--- config.mk ---
export PLATFORM = asap7
export DESIGN_NAME = loopback_fifo_flat
export DESIGN_NICKNAME = d
export VERILOG_FILES = /design/src/rtl/loopback_fifo_pkg.sv /design/src/rtl/loopback_fifo_if.sv /design/src/rtl/loopback_fifo_pulse_stretch.sv /design/src/rtl/loopback_fifo.sv /design/src/flat_wrapper.sv
export SDC_FILE = /design/constraint.sdc
export NUM_CORES = 1
export LEC_CHECK = 0
export ABC_AREA = 1
export BUFFER_PORTS_ARGS = -buffer_cell BUFx2_ASAP7_75t_R
export CAP_MARGIN = 5
export CORE_MARGIN = 1
export CORE_UTILIZATION = 36
export CORNER = TC
export DETAILED_ROUTE_END_ITERATION = 10
export PLACE_DENSITY_LB_ADDON = 0.1
export SETUP_SLACK_MARGIN = 5.0
export SYNTH_ARGS = -nofsm -noshare
export SYNTH_HDL_FRONTEND = slang
export SYNTH_SLANG_ARGS = --single-unit
--- constraint.sdc ---
# times in ps, capacitances in fF
create_clock -name clk_i -period 465 [get_ports clk_i]
set_clock_uncertainty 15 [all_clocks]
set_input_delay 93 -clock clk_i [delete_from_list [all_inputs] [get_ports clk_i]]
set_output_delay 93 -clock clk_i [all_outputs]
set_load 2 [all_outputs]
--- src/rtl/loopback_fifo_pkg.sv ---
// Shared types and default parameter values for the loopback byte buffer.
package loopback_fifo_pkg;

  localparam int unsigned DATA_W             = 8;
  localparam int unsigned DEF_DEPTH_LOG2     = 4;
  localparam int unsigned DEF_LED_CYCLES     = 2400000;

  typedef logic [DATA_W-1:0] byte_t;

  // Width of a down-counter that must hold the value n.
  function automatic int unsigned cnt_width(input int unsigned n);
    return (n < 1) ? 1 : $clog2(n + 1);
  endfunction

endpackage

--- src/rtl/loopback_fifo_if.sv ---
// Valid/ready byte streams between usb_cdc (OUT producer, IN consumer) and the buffer.
interface loopback_fifo_if;
  import loopback_fifo_pkg::*;

  byte_t out_data_i;
  logic  out_valid_i;
  logic  out_ready_o;
  byte_t in_data_o;
  logic  in_valid_o;
  logic  in_ready_i;

  modport fifo (
    input  out_data_i,
    input  out_valid_i,
    output out_ready_o,
    output in_data_o,
    output in_valid_o,
    input  in_ready_i
  );

  modport cdc (
    output out_data_i,
    output out_valid_i,
    input  out_ready_o,
    input  in_data_o,
    input  in_valid_o,
    output in_ready_i
  );

endinterface

--- src/rtl/loopback_fifo_pulse_stretch.sv ---
// Retriggerable pulse stretcher: output stays high CYCLES clocks after the last trigger.
module pulse_stretch
  import loopback_fifo_pkg::*;
#(
  parameter int unsigned CYCLES = 8
) (
  input  logic clk_i,
  input  logic rst_i,
  input  logic trig_i,
  output logic out_o
);

  localparam int unsigned CNT_W = cnt_width(CYCLES);

  logic [CNT_W-1:0] r_cnt;
  logic [CNT_W-1:0] w_cnt_nxt;

  always_comb begin
    w_cnt_nxt = r_cnt;
    if (trig_i) begin
      w_cnt_nxt = CNT_W'(CYCLES);
    end else if (r_cnt != '0) begin
      w_cnt_nxt = r_cnt - CNT_W'(1);
    end
  end

  always_ff @(posedge clk_i or posedge rst_i) begin
    if (rst_i) begin
      r_cnt <= '0;
    end else begin
      r_cnt <= w_cnt_nxt;
    end
  end

  assign out_o = (r_cnt != '0);

endmodule

--- src/rtl/loopback_fifo.sv ---
// Loopback byte FIFO between usb_cdc OUT and IN streams, with RX/TX activity LEDs.
module loopback_fifo
  import loopback_fifo_pkg::*;
#(
  parameter int unsigned DEPTH_LOG2 = DEF_DEPTH_LOG2,
  parameter int unsigned LED_CYCLES = DEF_LED_CYCLES
) (
  input  logic                  clk_i,
  input  logic                  rst_i,
  loopback_fifo_if.fifo         bus,
  output logic [DEPTH_LOG2:0]   level_o,
  output logic                  rx_led_o,
  output logic                  tx_led_o
);

  localparam int unsigned PTR_W = DEPTH_LOG2;
  localparam int unsigned LVL_W = DEPTH_LOG2 + 1;
  localparam int unsigned DEPTH = 1 << DEPTH_LOG2;

  byte_t            r_mem [DEPTH];
  logic [PTR_W-1:0] r_wr_ptr;
  logic [PTR_W-1:0] r_rd_ptr;
  logic [LVL_W-1:0] r_level;

  logic             w_full;
  logic             w_empty;
  logic             w_wr_en;
  logic             w_rd_en;
  logic [LVL_W-1:0] w_level_nxt;

  // Flags come only from the registered level so usb_cdc sees no comb path.
  assign w_full  = (r_level == LVL_W'(DEPTH));
  assign w_empty = (r_level == '0);
  assign w_wr_en = bus.out_valid_i & ~w_full;
  assign w_rd_en = bus.in_ready_i  & ~w_empty;

  always_comb begin
    w_level_nxt = r_level;
    case ({w_wr_en, w_rd_en})
      2'b10:   w_level_nxt = r_level + LVL_W'(1);
      2'b01:   w_level_nxt = r_level - LVL_W'(1);
      default: w_level_nxt = r_level;
    endcase
  end

  always_ff @(posedge clk_i or posedge rst_i) begin
    if (rst_i) begin
      r_wr_ptr <= '0;
      r_rd_ptr <= '0;
      r_level  <= '0;
    end else begin
      if (w_wr_en) begin
        r_wr_ptr <= r_wr_ptr + PTR_W'(1);
      end
      if (w_rd_en) begin
        r_rd_ptr <= r_rd_ptr + PTR_W'(1);
      end
      r_level <= w_level_nxt;
    end
  end

  // Storage is left unreset so it can map onto LUT RAM / EBR.
  always_ff @(posedge clk_i) begin
    if (w_wr_en) begin
      r_mem[r_wr_ptr] <= bus.out_data_i;
    end
  end

  assign bus.out_ready_o = ~w_full;
  assign bus.in_valid_o  = ~w_empty;
  assign bus.in_data_o   = r_mem[r_rd_ptr];
  assign level_o         = r_level;

  pulse_stretch #(.CYCLES(LED_CYCLES)) u_rx_led (
    .clk_i  (clk_i),
    .rst_i  (rst_i),
    .trig_i (w_wr_en),
    .out_o  (rx_led_o)
  );

  pulse_stretch #(.CYCLES(LED_CYCLES)) u_tx_led (
    .clk_i  (clk_i),
    .rst_i  (rst_i),
    .trig_i (w_rd_en),
    .out_o  (tx_led_o)
  );

endmodule

--- src/flat_wrapper.sv ---
// flat-port wrapper written by rule: the top's interface ports become plain ports
module loopback_fifo_flat import loopback_fifo_pkg::*;
#(
  parameter int unsigned DEPTH_LOG2 = DEF_DEPTH_LOG2,
  parameter int unsigned LED_CYCLES = DEF_LED_CYCLES
)
  (clk_i, rst_i, level_o, rx_led_o, tx_led_o, bus_out_data_i, bus_out_valid_i, bus_out_ready_o, bus_in_data_o, bus_in_valid_o, bus_in_ready_i);
  loopback_fifo_if bus_i ();
  input  logic clk_i;
  input  logic rst_i;
  output logic [DEPTH_LOG2:0] level_o;
  output logic rx_led_o;
  output logic tx_led_o;
  input wire logic [$bits(bus_i.out_data_i)-1:0] bus_out_data_i;
  input wire logic [$bits(bus_i.out_valid_i)-1:0] bus_out_valid_i;
  output wire logic [$bits(bus_i.out_ready_o)-1:0] bus_out_ready_o;
  output wire logic [$bits(bus_i.in_data_o)-1:0] bus_in_data_o;
  output wire logic [$bits(bus_i.in_valid_o)-1:0] bus_in_valid_o;
  input wire logic [$bits(bus_i.in_ready_i)-1:0] bus_in_ready_i;
  assign bus_i.out_data_i = bus_out_data_i;
  assign bus_i.out_valid_i = bus_out_valid_i;
  assign bus_out_ready_o = bus_i.out_ready_o;
  assign bus_in_data_o = bus_i.in_data_o;
  assign bus_in_valid_o = bus_i.in_valid_o;
  assign bus_i.in_ready_i = bus_in_ready_i;
  loopback_fifo #(.DEPTH_LOG2(DEPTH_LOG2), .LED_CYCLES(LED_CYCLES)) u_core (.clk_i(clk_i), .rst_i(rst_i), .bus(bus_i), .level_o(level_o), .rx_led_o(rx_led_o), .tx_led_o(tx_led_o));
endmodule
# == After elaboration in Yosys (flattened, before gate mapping) ==
# Memories as Yosys holds them, arrays and structs flattened.
# Cells that the tools add are included.
# totals
elab_cells,32
memories,1
mem_bits_ro,0
latchBits,0
ram_bits,128
input_bits,12
ff_bits,57
# classes
n_bitwise,4
div,0
n_reduce_logical,6
eq_ne,3
mux,7
n_addsub,6
shifts,0
magnitude_cmp,0
mul,0
# memory_table
memory,depth,width,rd,rd_clocked_by_memory_dff,wr,line,text
u_core.r_mem,16,8,1,0,1,loopback_fifo.sv:20,byte_t r_mem [DEPTH];
# op_table
op,n
$mux 22,4
$reduce_bool 22->1,2
$sub 22x1->22 const B,2
$pmux 5 s2,1
$add 4x1->4 const B,2
$reduce_bool 2->1,3
$add 5x1->5 const B,1
$eq 5x5->1 const B,1
$logic_not 5->1,1
$sub 5x1->5 const B,1
$and 1x1->1,2
$eq 2x1->1 const B,1
$eq 2x2->1 const B,1
$mux 1,2
$not 1->1,2

# == Logic depth before layout (Yosys ltp) ==
# depth
depth_word,5
mapped_depth,11

# == Modules after synthesis ==
# A second synthesis with hierarchy kept.
# unflattened
hier_cells,1100
area_unflattened_um2,150.247
# modules_own_cells
mod,instances,area_each_um2,cells_each
loopback_fifo,1,107.294,816
pulse_stretch,2,21.476,142

# == Worst setup path after synthesis ==
# Ideal clock, no wire load.
# synth_path
kind,reg2reg
start,"reg u_core.r_level[3], in the netlist u_core.level_o[3]"
end,"reg u_core.r_level[3], in the netlist u_core.level_o[3]"
stages_incl_launch_ff,11
required_time_ps,431.1
path_buffers,0
t_arrival_ps,356.2
setup_slack_ps,74.9
path_cell_list,DFFASRHQNx1 AND2x2 AND3x4 AOI21x1 NOR2x1 FAx1 INVx1 FAx1 AO21x1 NAND2x1 XOR2x2
# synth_via
elab_chain_len,5
# synth_lines
item,line,text
"start, declared",loopback_fifo.sv:23,logic [LVL_W-1:0] r_level;
"start signal, assigned",loopback_fifo.sv:58,r_level <= w_level_nxt;
$eq 5x5->1 / $logic_not 5->1 (equally long branches),"loopback_fifo.sv:32, loopback_fifo.sv:33",
$not 1->1 (on tied branches),"loopback_fifo.sv:34, loopback_fifo.sv:35",
$and 1x1->1 (on tied branches),"loopback_fifo.sv:34, loopback_fifo.sv:35",
$eq 2x1->1 / $eq 2x2->1 (equally long branches),loopback_fifo.sv:39,"case ({w_wr_en, w_rd_en})"
$pmux 5 s2 / $reduce_bool 2->1 (equally long branches),n/a,
# Parallel ways exist; a longest one is shown, timed or not.
# A chain may end at the register's enable or synchronous reset.

# == Worst setup path after layout ==
# layout_path
start,reg u_core.r_rd_ptr[0]
end,out bus_in_data_o[3]
# layout_via
elab_chain_len,1
# layout_lines
item,line,text
"start, declared",loopback_fifo.sv:22,logic [PTR_W-1:0] r_rd_ptr;
"start signal, assigned",loopback_fifo.sv:56,r_rd_ptr <= r_rd_ptr + PTR_W'(1);
$mem_v2 16x8,n/a,
"end, declared",flat_wrapper.sv:17,output wire logic [$bits(bus_i.in_data_o)-1:0] bus_in_data_o;
# No other way between the ends.

==> impl_metrics.yaml <==
synthesis:
  avgSynthCellArea_um2: 0.138
  netlist_area_um2: 138
  post_synth_inst_count: 993
  synth_top_cell_by_area: "DFFHQNx1"
  synth_top_area_share: 0.271
  yosysWarnings: 1
  synth_area_leaders: "DFFHQNx1, DFFASRHQNx1, NAND2x1"
  yosysSeqAreaShare: 0.429
  synthDistinctLibCells: 31
  synth_seq_cells: 185
clock_network:
  clk_pin_slew_worst_paths_ps: 18
  cts_made_buffers: 17
  cts_root_buffer: "BUFx4"
  cts_num_sinks: 185
  clock_latency_ps: 89
  h-tree-depth: 4
  clock_path_buffers: 2
  cts_tree: "done"
min_path:
  holdCritPathClass: "input port to async pin"
cells_and_area:
  nNetsFinal: 1095
  fillerInstances: 1882
  drive_gt1_frac: 0.301
  design_area_um2: 154
  syn_to_final_growth_pct: 11.7
  diodes: 0
run:
  cap_viol_max_count: 0
timing:
  setup_viol: 0
  period_needed_ps: 462
  slew_viol_final: 0
  rsz0062_at_grt: "yes"
  hold_viol: 0
  worst_pin_slew_ps: 141
  relSlewSlack: 0.561
  fin_crit_sh: 0.994
  maxClockFrequency_mhz: 2160
setup_path:
  path_max_fanout: 5
  ff2ff_path_depth: 11
  cp-start-kind: "flip-flop"
  required_ps: 357
  crit_path_end_kind: "primary output"
  worst-setup-path-type: "flip-flop to primary output"
  critical_path_arrival_ps: 354
placed_design:
  place_congestion: 0.532
  place_hpwl_um: 1660
  port_buffers: 28
  dpl_cell_area_um2: 142
die:
  die_area_um2: 464
  dieHeight_um: 21.5
  num_rows: 72
  start_util: 0.363
  ioPinCount: 29
  die_x_um: 21.5
  core_um2: 379
grt:
  grt-ovfl-total: 0
  grt_pass1_wl_um: 4350
  grt_usage: 0.0753
  grt_max_degree: 46
  grt_pass1_vias: 8189
pwr:
  power_density_nw_per_um2: 16800
  power.leakage_nw: 120
  finalPower_mw: 2.58
  ir_drop_uv: 3830
detailed_routing:
  wl_um: 2800
  drc: 0
  routedWlPerCell_um: 2.26
  dr_total_vias: 8628
  via_per_inst: 6.97
  antenna_left: 0
  dr.first_iter.drc_count: 118
  first_pass_iters: 2
outcome:
  run_status: "finished, final reports clean"
## cell usage in the layout (no fill, tap or decap), types with 33 or more instances in the layout
master         n
AO21x1       118
AOI21x1       74
BUFx3         33
DFFASRHQNx1   57
DFFHQNx1     128
INVx1         53
NAND2x1      159
NOR2x1        50
OA21x2       134
TIEHIx1       57
## cell families after synthesis
family                   count (synthesis)  share of synthesized area
flip-flops                             185                      0.429
adder cells (fa/ha/maj)                  2                    0.00297
XOR/XNOR                                21                     0.0245
AO/OA/AOI/OAI                          348                      0.257
buffers and inverters                  115                     0.0552
other                                    1                   0.000318
AND/OR/NAND/NOR                        321                      0.232
## worst paths after layout
path / from / to / slack [ps]
min reg2reg: u_core.r_mem[4][4]$_DFFE_PP_ / u_core.r_mem[4][4]$_DFFE_PP_ / 50
max reg2reg: u_core.level_o[3]$_DFFE_PP0P_ / u_core.level_o[3]$_DFFE_PP0P_ / 87
max in group asynchronous: rst_i / u_core.u_tx_led.r_cnt[2]$_DFFE_PP0P_ / 312
min: rst_i / u_core.u_rx_led.r_cnt[11]$_DFFE_PP0P_ / 15
max: u_core.r_rd_ptr[0]$_DFFE_PP0P_ / bus_in_data_o[3] / 3
min in group clk_i: bus_out_data_i[5] / u_core.r_mem[1][5]$_DFFE_PP_ / 37
## power by group
group / switching, mW / internal, mW / total [mW]
clock: 0.190 / 0.226 / 0.416
combinational: 0.583 / 0.649 / 1.23
sequential: 0.143 / 0.786 / 0.929
total: 0.916 / 1.66 / 2.58
## area by class of cell
| type | count | area [um2] | area share |
|---|---|---|---|
| multi-input cells | 692 | 71.2 | 0.464 |
| flip-flops and latches | 185 | 58.9 | 0.384 |
| repair buffers | 71 | 7.86 | 0.0512 |
| clock buffers | 23 | 4.80 | 0.0312 |
| well taps | 144 | 4.20 | 0.0273 |
| inverters | 57 | 2.60 | 0.0169 |
| tie cells | 57 | 2.49 | 0.0162 |
| clock inverters | 9 | 1.50 | 0.00978 |
## layer usage
metal / track usage / vias up / routed length [um] / share of wire
M1: - / 3406 / - / -
M2: 0.173 / 4975 / 1230 / 0.44
M3: 0.158 / 213 / 1420 / 0.51
M4: 0.0195 / 34 / 111 / 0.040
M5: 0.0143 / 0 / 36 / 0.013
M6: 0 / 0 / 0 / 0
M7: 0 / - / 0 / 0
## Yosys cell counts, drive strengths merged
library cell and instances:
BUF 58, NAND3 10, AND3 23, XOR2 16, FA 2, OR2 3
XNOR2 5, OR4 1, DFFASRHQN 57, DFFHQN 128, AO22 8, AOI21 74
AO21 118, TIEHI 1, INV 57, OAI21 14, OR3 25, NAND2 183
NOR2 57, OA21 134, OR5 1, NOR3 2, AND2 16
## critical path, cell delays in order (launching register included)
cell         delay [ps]
DFFASRHQNx1          61
BUFx6f               26
INVx5                 9
BUFx12f              18
BUFx12f              20
AO21x1               18
AO21x1               16
AND3x1               30
NOR2x1               12
AO22x1               30
BUFx3                21
## state kept, by name (all words and copies together), names as in the netlist
signal                 cells
u_core.u_tx_led.r_cnt     22
u_core.r_wr_ptr            4
u_core.r_rd_ptr            4
u_core.u_rx_led.r_cnt     22
u_core.level_o             5
u_core.r_mem             128
## what timing repair did
item,in CTS,in global routing
cloned,6,0
resized for setup,42,7
hold buffers,1,0
endpoints found under the setup margin,10,10
setup buffers,17,6
pin swaps,17,11
endpoints found under the hold margin,12,0
## metrics by stage
stage          utilization  setup slack, ps  hold WS (ps)  instances  TNS, ps
2_1_floorplan            -             74.9          48.0       1049        0
3_3_place_gp         0.376             61.2          49.3       1176        0
3_5_place_dp         0.376             59.4          49.5       1176        0
4_1_cts              0.403           -0.689          10.5       1232   -0.689
5_1_grt              0.405            -13.8          10.2       1238     -104
6_report             0.405             2.76          14.7       1238        0
Note: power is estimated with default switching activity, not from simulation.
